File: src/rtl/zx_kbd_spi_matrix.sv
// zx_kbd_spi_matrix: SPI-fed ZX 8x5 key matrix that supplies KD[4:0] for port #FE reads
//   CLK_14MHZ, CPU_RESET (async, active-low)
//   KBD_CS, KBD_CLK, KBD_DI : SPI link from the keyboard controller (asynchronous pads)
//   A_HI : CPU A[15:8]; a zero bit selects that matrix row
//   KD : active-low column data, rows selected by A_HI ANDed together
//   FRAME_OK / FRAME_ERR : one-cycle commit / discard pulses
//   LINK_UP : a valid frame arrived inside the watchdog window
module zx_kbd_spi_matrix #(
  parameter int FRAME_BITS  = 40,
  parameter int SYNC_STAGES = 2,
  parameter int TIMEOUT_W   = 21
) (
  input  logic       CLK_14MHZ,
  input  logic       CPU_RESET,
  input  logic       KBD_CS,
  input  logic       KBD_CLK,
  input  logic       KBD_DI,
  input  logic [7:0] A_HI,
  output logic [4:0] KD,
  output logic       FRAME_OK,
  output logic       FRAME_ERR,
  output logic       LINK_UP
);
  localparam int CW = $clog2(FRAME_BITS + 2);
  localparam logic [CW-1:0] CNT_FULL = CW'(FRAME_BITS);
  localparam logic [CW-1:0] CNT_OVF = CW'(FRAME_BITS + 1);
  localparam logic [TIMEOUT_W-1:0] WD_LAST = {{(TIMEOUT_W-1){1'b1}}, 1'b0};
  typedef enum logic {IDLE, SHIFT} state_t;
  state_t state, state_nx;
  logic [SYNC_STAGES-1:0] cs_sync, clk_sync, di_sync;
  logic cs_s, clk_s, di_s, cs_s_d, clk_s_d;
  logic cs_fall, cs_rise, clk_rise, shift_en, commit, discard, wd_hit;
  logic [FRAME_BITS-1:0] sr, matrix;
  logic [CW-1:0] cnt;
  logic [TIMEOUT_W-1:0] wd;
  assign cs_s = cs_sync[SYNC_STAGES-1];
  assign clk_s = clk_sync[SYNC_STAGES-1];
  assign di_s = di_sync[SYNC_STAGES-1];
  assign cs_fall = ~cs_s & cs_s_d;
  assign cs_rise = cs_s & ~cs_s_d;
  assign clk_rise = clk_s & ~clk_s_d;
  // cs_rise implies cs_s=1, so a bit clocked together with deselect is dropped here
  assign shift_en = (state == SHIFT) & clk_rise & ~cs_s;
  assign commit = (state == SHIFT) & cs_rise & (cnt == CNT_FULL);
  assign discard = (state == SHIFT) & cs_rise & (cnt != CNT_FULL);
  // fires only on the step into all-ones, so the matrix is blanked once
  assign wd_hit = (wd == WD_LAST);
  // CS syncs reset high so coming out of reset never looks like a frame start
  always_ff @(posedge CLK_14MHZ or negedge CPU_RESET)
    if (!CPU_RESET) begin
      cs_sync <= '1;
      clk_sync <= '0;
      di_sync <= '0;
      cs_s_d <= 1'b1;
      clk_s_d <= 1'b0;
    end else begin
      cs_sync <= SYNC_STAGES'({cs_sync, KBD_CS});
      clk_sync <= SYNC_STAGES'({clk_sync, KBD_CLK});
      di_sync <= SYNC_STAGES'({di_sync, KBD_DI});
      cs_s_d <= cs_s;
      clk_s_d <= clk_s;
    end
  always_ff @(posedge CLK_14MHZ or negedge CPU_RESET)
    if (!CPU_RESET) state <= IDLE;
    else state <= state_nx;
  always_comb begin
    state_nx = state;
    if (state == IDLE && cs_fall) state_nx = SHIFT;
    if (state == SHIFT && cs_rise) state_nx = IDLE;
  end
  always_ff @(posedge CLK_14MHZ or negedge CPU_RESET)
    if (!CPU_RESET) begin
      sr <= '0;
      cnt <= '0;
      matrix <= '1;
      wd <= '0;
      FRAME_OK <= 1'b0;
      FRAME_ERR <= 1'b0;
      LINK_UP <= 1'b0;
    end else begin
      FRAME_OK <= commit;
      FRAME_ERR <= discard;
      if (state == IDLE && cs_fall) cnt <= '0;
      else if (shift_en) begin
        sr <= {sr[FRAME_BITS-2:0], di_s};
        cnt <= (cnt == CNT_OVF) ? cnt : cnt + 1'b1;
      end
      if (commit) begin
        matrix <= sr;
        wd <= '0;
        LINK_UP <= 1'b1;
      end else begin
        wd <= (&wd) ? wd : wd + 1'b1;
        if (wd_hit) begin
          matrix <= '1;
          LINK_UP <= 1'b0;
        end
      end
    end
  always_comb begin
    KD = '1;
    for (int r = 0; r < 8; r++) KD = KD & (A_HI[r] ? 5'b11111 : matrix[5*r +: 5]);
  end
endmodule

File: config.mk
export PLATFORM = asap7
export DESIGN_NAME = zx_kbd_spi_matrix
export DESIGN_NICKNAME = d
export VERILOG_FILES = /design/src/rtl/zx_kbd_spi_matrix.sv
export SDC_FILE = /design/constraint.sdc
export NUM_CORES = 1
export LEC_CHECK = 0
export BUFFER_PORTS_ARGS = -buffer_cell BUFx2_ASAP7_75t_R
export CELL_PAD_IN_SITES_DETAIL_PLACEMENT = 1
export CELL_PAD_IN_SITES_GLOBAL_PLACEMENT = 2
export CORE_MARGIN = 0.75
export CORE_UTILIZATION = 41
export CORNER = BC
export CTS_CLUSTER_SIZE = 25
export DETAILED_ROUTE_END_ITERATION = 8
export GPL_ROUTABILITY_DRIVEN = 0
export PLACE_DENSITY = 0.71
export SLEW_MARGIN = 20
export SYNTH_ARGS = -nofsm -noshare
export SYNTH_HDL_FRONTEND = slang
export SYNTH_SLANG_ARGS = --single-unit
export TNS_END_PERCENT = 20
File: constraint.sdc
# times in ps, capacitances in fF
create_clock -name CLK_14MHZ -period 310 [get_ports CLK_14MHZ]
set_clock_uncertainty 5 [all_clocks]
set_input_delay 93 -clock CLK_14MHZ [delete_from_list [all_inputs] [get_ports CLK_14MHZ]]
set_output_delay 93 -clock CLK_14MHZ [all_outputs]
set_load 3 [all_outputs]
### Word-level counts from Yosys, hierarchy flattened

Index checks and enable logic that the tools add are counted.
Widths: inputs -> output; s select.

* flip-flop bits (word level): 119
* latch bits: 0
* RAM bits: 0
* bits in read-only memories: 0
* bits of input ports: 13
* output and inout bits: 8
* word-level logic and storage cells: 68
* memories kept: 0

* add/sub/neg operators: 2
* multipliers: 0
* div/mod/pow operators: 0
* $lt $le $gt $ge: 0
* equal/unequal tests: 6
* shift-type cells: 0
* muxes and demuxes: 19
* bitwise logic cells: 20
* reduce and logical (&&, ||, !) cells: 8

Operator list (number)
* $mux 40: 2
* $mux 21: 2
* $mux 5: 8
* $and 5x5->5: 7
* $add 21x1->21 const B: 1
* $eq 21x21->1 const B: 1
* $reduce_and 21->1: 1
* $mux 6: 3
* $eq 6x6->1 const B: 2
* $and 1x1->1: 8
* $add 6x1->6 const B: 1
* $ne 6x6->1 const B: 1
* $reduce_bool 2->1: 3
* $not 1->1: 5
* $mux 1: 4
* $ne 2x2->1 const B: 2
* $reduce_and 2->1: 2
* $logic_and 1x1->1: 2

### Longest topological paths before layout

Gate-level depths: netlist of the first run.

* depth after elaboration: 8
* gate-level depth with buffers: 9
* depth with buffers taken out: 5

### Least setup slack after synthesis of the first run

OpenSTA, ideal clock, no wires.

* path kind: input to output
* start: input port A_HI[3]
* end: output port KD[3]
* arrival: 157.0 ps
* data required time: 212.0 ps
* setup slack: 55.0 ps
* stages on the path: 4
* cells stage by stage: INVx1 -> AO22x1 -> AO221x1 -> NOR2x1

* word-level cells in the longest chain between the ends: 6

RTL lines
* start, declared: RTL line 18 `input logic [7:0] A_HI,`
* $mux 5: RTL line 102 `for (int r = 0; r < 8; r++) KD = KD & (A_HI[r] ? 5'b11111 : matrix[5*r +: 5]);`
* $and 5x5->5 (5 in series): RTL line 102
* end, declared: RTL line 19 `output logic [4:0] KD,`

No other way between the ends.

### Final worst setup path of the first run

* start: input port A_HI[4]
* end: output port KD[2]

* word-level cells in the longest chain between the ends: 5

RTL lines (RTL line)
* $mux 5: 102
* $and 5x5->5 (4 in series): 102

No other way between the ends.

==> flow_summary.yaml, run 1 <==
clock_tree:
  clk_latency_ps: 62
  cts-root-buf: "BUFx4"
  ctsLongestPathBuffers: 2
  clkSinkCount: 119
  cts_made_buffers: 17
  cts_tree: "done"
  clk_pin_slew_worst_paths_ps: 11
  htreeDepth: 4
  post-cts-setup-buffers: 0
  ctsResizeCount: 0
  ctsHoldBuffers: 0
worst_hold_path:
  hold_path.class: "register to register"
  min_to: "di_sync[1]"
  min_path_cells: 1
  worstHoldStart: "di_sync[0]"
floorplanning:
  start_util_pct: 41.3
  die_x_microns: 15.3
  coreArea_sq_um: 190
  die_area_sq_um: 236
  die_h_microns: 15.3
  ios: 21
  rows: 51
sta:
  setup_viol_count_final: 0
  setup_tns_ps: 0
  maxSlewHeadroom_pct: 60.7
  hold_viol_final: 0
  layout_min_cycle_time_ps: 285
  worst_slew_pin_slew_ps: 126
  final_max_slew_viol_count: 0
  max_freq_mhz: 3510
  finalCritPeriodShare_pct: 91.8
  rsz0062_at_grt: "no"
layout:
  design_area_sq_um: 91.6
  final_layout_size_suffix_gt1_share_pct: 24.8
  fill_cells: 1140
  layoutNonFillerInstCount: 691
  multi_input_area_sq_um: 29.3
  antenna_cells: 0
  final_util_pct: 48.1
  nets: 589
  syn_to_final_growth_pct: 16.5
  register_area_sq_um: 45.1
detailed_routing:
  final_antenna_net_count: 0
  wl_m3_microns: 762
  m2Wirelength_microns: 592
  route.m4.wl_microns: 66
  dr.pass1.iters: 3
  routed_wl_microns: 1440
  wl_per_cell_microns: 2.08
  via_per_inst: 6.77
  drcViolationCount: 0
  drt_iter0_drc: 106
  num_vias: 4676
power_and_ir_drop:
  sw_frac_of_total_pct: 31.6
  peakVddDrop_uv: 4460
  clkPwrFrac_pct: 45.7
  seqPwrFrac_pct: 45.9
  power.internal_mw: 0.929
  power.share.combinational_pct: 8.4
  power_density_mw_per_mm2: 14800
  p_switching_mw: 0.429
  p_leak_nw: 40.1
critical_path:
  reg2reg_slack_ps: 40
  cp_cell_sequence: "BUFx2 > INVx1 > AO22x1 > AO221x1 > NOR2x1 > BUFx2"
  critPathCaptureType: "output pin"
  crit_slowest_cell: "AO221x1"
  required_ps: 212
  r2r-end: "wd[15]"
  slowest_delay_ps: 24
  cp-start-kind: "input pin"
  r2r_start: "wd[1]"
  critPathTopFamily: "compound AO/OA/AOI/OAI gates"
  path_buf_inv: 3
  worstPathMaxFanout: 5
  critPathKind: "input pin to output pin"
  path_common_cell: "BUFx2"
  reg2reg_depth: 5
  arrival_ps: 187
run_status:
  outcome: "complete, no violations"
yosys:
  syn_avg_cell_area_sq_um: 0.182
  synth-seq-cells: 119
  synth_flop_cell: "DFFASRHQNx1"
  ys_types: 36
  synth_cells: 431
  async_flop_share_pct: 100
  yosys_warnings: 1
  netlist_area_sq_um: 78.6
  synth_seq_area_share_pct: 57.4
placed_design:
  place_hpwl_microns: 1000
  port_buffers: 20
  dp.cells: 659
  placed_area_sq_um: 86.8
global_routing:
  grt_pass1_vias: 4557
  grt_overflow_total: 0
  grt_pass1_wl_microns: 2370
  grt_max_degree: 42
  grtUsageTotal_pct: 8.09
job:
  maxCapViolCount: 0
## power groups by stage
stage	registers [mW]	clock network, mW	logic [mW]
3_3_place_gp	0.635	0	0.112
3_5_place_dp	0.636	0	0.114
6_report	0.624	0.621	0.114
5_1_grt	0.632	0.649	0.122
4_1_cts	0.626	0.628	0.114
2_1_floorplan	0.623	0	0.0885
## cell families after synthesis
kind of cell / share of synthesized area, %
XOR/XNOR: 1.63
other: 0.0556
AO/OA/AOI/OAI: 21.7
flip-flops: 57.4
AND/OR/NAND/NOR: 13.8
adder cells (fa/ha/maj): 0.167
buffers and inverters: 5.34
## cell usage in the layout (no fill, tap or decap), types with 2 or more instances in the layout
master       count
AND3x1           8
BUFx6f           5
AND2x2          51
AO221x1         10
OAI21x1          5
INVx4            2
BUFx10          16
AND5x1           2
OR3x1           12
AOI211x1         3
BUFx2           20
INVx5            7
OA31x2           2
DFFASRHQNx1    119
OA211x2          7
INVx3            4
OA21x2           6
NOR2x1          13
AND4x1           3
AOI22x1         40
AOI21x1         43
XNOR2x2          5
NAND2x1          3
OR5x1            6
OR4x1            9
OR2x2            4
INVx1           33
BUFx3            8
AO22x1          10
XOR2x2           3
TIEHIx1        119
NOR3x1           2
## cells in the mapped netlist (all sizes together), types with 2 or more instances
library cell	count	area share, %
OR5	7	1.1
BUF	24	3.5
OR3	13	1.5
AO221	10	1.9
OAI21	5	0.74
OA211	7	1.0
AND3	8	0.89
XOR2	3	0.61
OR4	9	1.2
OA31	2	0.56
AND2	51	5.7
NAND2	3	0.33
AND5	2	0.30
NOR3	2	0.41
AOI21	43	6.4
AND4	3	0.39
XNOR2	5	1.0
AO22	10	1.7
INV	33	1.8
OA21	6	0.78
NOR2	13	1.4
DFFASRHQN	119	57
AOI211	3	0.67
OR2	4	0.45
AOI22	40	7.4
## through the flow
| stage | power, mW | setup WS (ps) | hold WS (ps) |
|---|---|---|---|
| after floorplan | 0.712 | 55.0 | 25.8 |
| after global placement | 0.747 | 25.3 | 26.2 |
| after detailed placement | 0.749 | 25.4 | 26.4 |
| after CTS | 1.37 | 25.2 | 23.3 |
| after global routing | 1.40 | 21.5 | 21.0 |
| final | 1.36 | 25.4 | 23.3 |
## registers in the layout, indices dropped and copies added (netlist names), 2 cells and up
name / count
clk_sync: 2
cnt: 6
cs_sync: 2
di_sync: 2
matrix: 40
sr: 40
wd: 21
## worst max-delay path by stage
stage	startpoint	endpoint	slack, ps	depth (start not counted)
after global routing	A_HI[4]	KD[2]	22	6
after global placement	A_HI[4]	KD[2]	25	6
after floorplan	A_HI[3]	KD[3]	55	4
final	A_HI[4]	KD[2]	25	6
after detailed placement	A_HI[4]	KD[2]	25	6
after CTS	A_HI[4]	KD[2]	25	6
## worst reg2reg max path, stage by stage, from the launching register on
cell         delay [ps]
DFFASRHQNx1          55
OR4x1                38
OR5x1                56
AOI211x1             50
OA31x2               35
OA21x2               16
## layout make-up
class                      instances  share of cell area, %
tap                              102                   3.25
multi-input combinational        254                   32.0
tie                              119                   5.68
inverter                          33                   1.58
clock inverter                    13                   1.29
timing repair buffer              32                   3.07
clock buffer                      19                   3.95
sequential                       119                   49.2
## layer usage
metal	vias to the layer above	part of all wire, %	track usage, %
M1	1707	-	-
M2	2804	41	18.5
M3	150	53	16.9
M4	15	4.6	2.21
M5	0	1.0	1.89
M6	0	0	0
M7	-	0	0
Power figures use the tool's default switching activity.
==> run 2, diff against run 1 <==
Settings changed: CAP_MARGIN from default to 20, PLACE_DENSITY 0.71 to 0.81.
Clock period 310 ps to 280 ps, I/O delays scaled along.
==> run 2 against run 1 <==
Non-clock buffer count up 5. Cell area up 1.4%. Via count up 2.2%. Flip-flop and latch count unchanged. Combinational power up 11%. Register-to-register slack worse by 18 ps. Hold slack worse by 7.3 ps. Utilization up 0.69 points. Global-route usage about the same. Power up 18%. Die area unchanged. Sequential share of layout area down 0.70 points. Largest cell class unchanged.
==> flow_summary.yaml, run 2 (synthesis gave the netlist of run 1 again) <==
run_status:
  outcome: "complete, no violations"
floorplanning:
  die_area_sq_um: 236
  die_x_microns: 15.3
  start_util_pct: 41.3
  die_h_microns: 15.3
  rows: 51
  ios: 21
  coreArea_sq_um: 190
critical_path:
  critPathKind: "register to output pin"
  required_ps: 191
  reg2reg_depth: 6
  r2r_start: "wd[10]"
  worstPathMaxFanout: 2
  arrival_ps: 183
  worstSetupStartpoint: "matrix[26]"
  critPathCaptureType: "output pin"
  r2r-end: "matrix[34]"
  cp-start-kind: "register"
  reg2reg_slack_ps: 22
clock_tree:
  clk_latency_ps: 61
  ctsLongestPathBuffers: 2
  cts_tree: "done"
  ctsResizeCount: 0
  cts_made_buffers: 17
  cts-root-buf: "BUFx4"
  clkSinkCount: 119
  htreeDepth: 4
  clk_pin_slew_worst_paths_ps: 12
placed_design:
  pre_cts_ws_ps: 10.8
  port_buffers: 20
  placed_area_sq_um: 87.3
  place_hpwl_microns: 992
detailed_routing:
  via_per_inst: 6.87
  num_vias: 4781
  dr.pass1.iters: 3
  drcViolationCount: 0
  drt_iter0_drc: 123
  routed_wl_microns: 1440
  m2Wirelength_microns: 575
  wl_per_cell_microns: 2.06
  route.m4.wl_microns: 72
  wl_m3_microns: 760
  final_antenna_net_count: 0
sta:
  maxSlewHeadroom_pct: 61.7
  setup_viol_count_final: 0
  max_freq_mhz: 3680
  setup_slack_ps: 7.92
  hold_viol_final: 0
  worst_slew_pin_slew_ps: 122
  finalCritPeriodShare_pct: 97.2
  layout_min_cycle_time_ps: 272
  setup_tns_ps: 0
  rsz0062_at_grt: "no"
  final_max_slew_viol_count: 0
layout:
  reg_top3: "matrix (40), sr (40), wd (21)"
  nets: 594
  syn_to_final_growth_pct: 18.2
  final_layout_size_suffix_gt1_share_pct: 25.4
  final_cell_mix: "119 x DFFASRHQNx1, 119 x TIEHIx1, 51 x AND2x2, 43 x AOI21x1, 40 x AOI22x1"
  final_util_pct: 48.8
  design_area_sq_um: 92.9
  antenna_cells: 0
power_and_ir_drop:
  peakVddDrop_uv: 4360
  power_density_mw_per_mm2: 17300
  p_total_mw: 1.60
  p_leak_nw: 41.8
global_routing:
  grt_pass1_wl_microns: 2390
  grt_pass1_vias: 4711
  grt_max_degree: 46
  grt_overflow_total: 0
  grtUsageTotal_pct: 8.12
worst_hold_path:
  min_to: "cs_sync[0]"
  hold_path.class: "input pin to register"
  worstHoldStart: "KBD_CS"
  min_path_cells: 1
job:
  maxCapViolCount: 0
## run 2: changes by cell type in the layout (fill, tap and decap cells not counted), sizes merged
cell,delta
BUF,+10
INV,-5
## run 2: critical path: stages, from the launching register on
cell and delay (ps):
DFFASRHQNx1 49, AO22x1 25, AO221x1 23, NOR2x1 8, BUFx2 17
## run 2: metrics by stage
stage	instances	hold WS, ps
4_1_cts	695	14.1
5_1_grt	696	11.7
2_1_floorplan	549	25.8
6_report	696	16.1
3_3_place_gp	663	26.2
3_5_place_dp	663	27.0
## run 2: how the worst max path moves through the flow
stage / endpoint / cells past startpoint
after floorplan: matrix[10] / 8
after global placement: KD[3] / 6
after detailed placement: KD[3] / 6
after CTS: KD[0] / 4
after global routing: KD[1] / 4
final: KD[1] / 4
## run 2: report_power, final
part           switching, mW  leakage (nW)  internal, mW
logic                 0.0700          23.6        0.0573
registers              0.108          13.1         0.586
clock network          0.280          5.14         0.503
total                  0.458          41.8          1.15
## run 2: cell type report
type,instances,area [sq um]
tap,102,2.97
timing repair buffer,37,3.37
clock inverter,8,0.671
tie,119,5.21
sequential,119,45.1
inverter,33,1.44
multi-input combinational,254,29.3
clock buffer,24,4.88
fill,1118,97.4
## run 2: what timing repair did
action                                  4_1_cts  5_1_grt
setup buffers                                 0        1
hold buffers                                  0        0
endpoints found under the setup margin        0        1
## run 2: routing by layer
layer / share of wire [%] / global-route usage (%) / vias to the layer above
M1: - / - / 1717
M2: 40 / 18.1 / 2885
M3: 53 / 17.0 / 151
M4: 5.0 / 2.12 / 28
M5: 2.0 / 2.60 / 0
M6: 0 / 0 / 0
M7: 0 / 0 / -
==> run 3, diff against run 2 <==
Settings changed: BUFFER_PORTS_ARGS -buffer_cell BUFx2_ASAP7_75t_R to -buffer_cell BUFx4_ASAP7_75t_R, CTS_CLUSTER_SIZE 25 to default.
Clock period 280 ps to 260 ps, I/O delays scaled along.
==> run 3 against run 2 <==
The run now ends with negative setup slack unresolved. Worst setup slack got worse by 10 ps. Hold slack got worse by 1.6 ps. Utilization rose by 1.3 points. Critical path depth did not move. Die area did not move. Register-to-register slack got worse by 10 ps. Critical endpoint is now KD[4]. Largest cell class unchanged.
==> flow_summary.yaml, run 3 (synthesis gave the netlist of run 1 again) <==
global_routing:
  grt_overflow_total: 0
  grt_max_degree: 41
  grtUsageTotal_pct: 8.28
  grt_pass1_wl_microns: 2430
  grt_pass1_vias: 4852
power_and_ir_drop:
  p_leak_nw: 45.8
  p_total_mw: 1.70
  power_density_mw_per_mm2: 17800
  peakVddDrop_uv: 5070
worst_hold_path:
  worstHoldStart: "KBD_CS"
  hold_path.class: "input pin to register"
critical_path:
  crit_slowest_cell: "DFFASRHQNx1"
  critPathKind: "register to output pin"
  worstPathMaxFanout: 2
  arrival_ps: 179
  worstSetupStartpoint: "matrix[24]"
  slowest_delay_ps: 44
  critPathCaptureType: "output pin"
  cp_cell_sequence: "AO22x1 > AO221x1 > NOR2x1 > BUFx4"
  required_ps: 177
  r2r_start: "wd[3]"
  cp-start-kind: "register"
floorplanning:
  ios: 21
  coreArea_sq_um: 190
  rows: 51
  die_x_microns: 15.3
  die_area_sq_um: 236
  start_util_pct: 41.3
  die_h_microns: 15.3
sta:
  max_freq_mhz: 3810
  rsz0062_at_grt: "yes"
  hold_viol_final: 0
  worst_slew_pin_slew_ps: 122
  layout_min_cycle_time_ps: 262
  finalCritPeriodShare_pct: 101
  hold_ws_ps: 14.5
  setup_slack_ps: -2.40
  final_max_slew_viol_count: 0
  maxSlewHeadroom_pct: 61.9
  setup_viol_count_final: 5
clock_tree:
  cts-root-buf: "BUFx4"
  clk_pin_slew_worst_paths_ps: 11
  cts_tree: "done"
  clkSinkCount: 119
  cts_made_buffers: 17
  htreeDepth: 4
  ctsLongestPathBuffers: 2
  clk_latency_ps: 62
layout:
  antenna_cells: 0
  final_cell_mix: "119 x DFFASRHQNx1, 119 x TIEHIx1, 51 x AND2x2, 43 x AOI21x1, 40 x AOI22x1"
  layoutNonFillerInstCount: 719
  nets: 617
  final_util_pct: 50.1
  fill_cells: 1155
  reg_top3: "matrix (40), sr (40), wd (21)"
  design_area_sq_um: 95.4
  syn_to_final_growth_pct: 21.3
  final_layout_size_suffix_gt1_share_pct: 28.2
detailed_routing:
  final_antenna_net_count: 0
  drt_iter0_drc: 98
  routed_wl_microns: 1480
  num_vias: 4856
  via_per_inst: 6.75
  dr.pass1.iters: 3
  drcViolationCount: 0
  wl_per_cell_microns: 2.06
placed_design:
  placed_area_sq_um: 88.8
  dp.cells: 673
  port_buffers: 20
  place_hpwl_microns: 1040
run_status:
  violations: "negative setup slack"
  outcome: "finished with violations"
job:
  maxCapViolCount: 0
## run 3: cell count changes in the layout (fill, tap and decap cells not counted), moves of 4 or more
cell / previous run / this run
BUFx2: 19 / 1
BUFx4: 1 / 17
BUFx3: 11 / 32
BUFx4f: 0 / 4
## run 3: per-layer routing
layer | global-route usage (%) | routed length [microns]
M7 | 0 | 0
M6 | 0 | 0
M5 | 2.23 | 23
M4 | 2.50 | 87
M3 | 17.1 | 775
M2 | 18.7 | 597
## run 3: final timing paths
check	cells after the start	to	slack [ps]
min	1	cs_sync[0]	14
min in group asynchronous	1	sr[15]	18
min reg2reg	1	cs_sync[1]	25
max reg2reg	6	wd[15]	12
max	4	KD[4]	-2
max in group asynchronous	3	wd[18]	147
## run 3: where the power goes
group	total, mW	leakage, nW	internal [mW]	switching (mW)
clock	0.811	4.85	0.506	0.305
combinational	0.141	27.8	0.0649	0.0765
sequential	0.746	13.1	0.631	0.116
total	1.70	45.8	1.20	0.497
## run 3: area by class of cell
class	instances	area [sq um]	area share [%]
Clock inverter	9	0.744	0.780
Sequential cell	119	45.1	47.3
Inverter	33	1.44	1.51
Multi-Input combinational cell	254	29.3	30.7
Clock buffer	23	4.55	4.77
Tie cell	119	5.21	5.46
Tap cell	102	2.97	3.12
Timing Repair Buffer	60	6.07	6.36
## run 3: through the flow
step,TNS [ps],worst slack (ps)
finish,-5.72,-2.40
global route,-42.2,-9.69
CTS,-14.7,-4.07
detailed placement,-2.50,-0.752
global placement,0,0.764
floorplan,0,14.5
## run 3: worst max-delay path, delay by kind of cell, from the launching register on
| family | cells | cell delay (ps) |
|---|---|---|
| AOI/OAI and AO/OA | 2 | 47 |
| buffers and inverters | 1 | 19 |
| DFF | 1 | 44 |
| and+or+nand+nor | 1 | 8 |
## run 3: what timing repair did
| action | 4_1_cts | 5_1_grt |
|---|---|---|
| hold endpoints to repair | 0 | 0 |
| gates resized for setup | 4 | 0 |
| pin swaps | 6 | 3 |
| setup endpoints to repair | 5 | 5 |
| hold buffers | 0 | 0 |
| setup buffers | 13 | 1 |
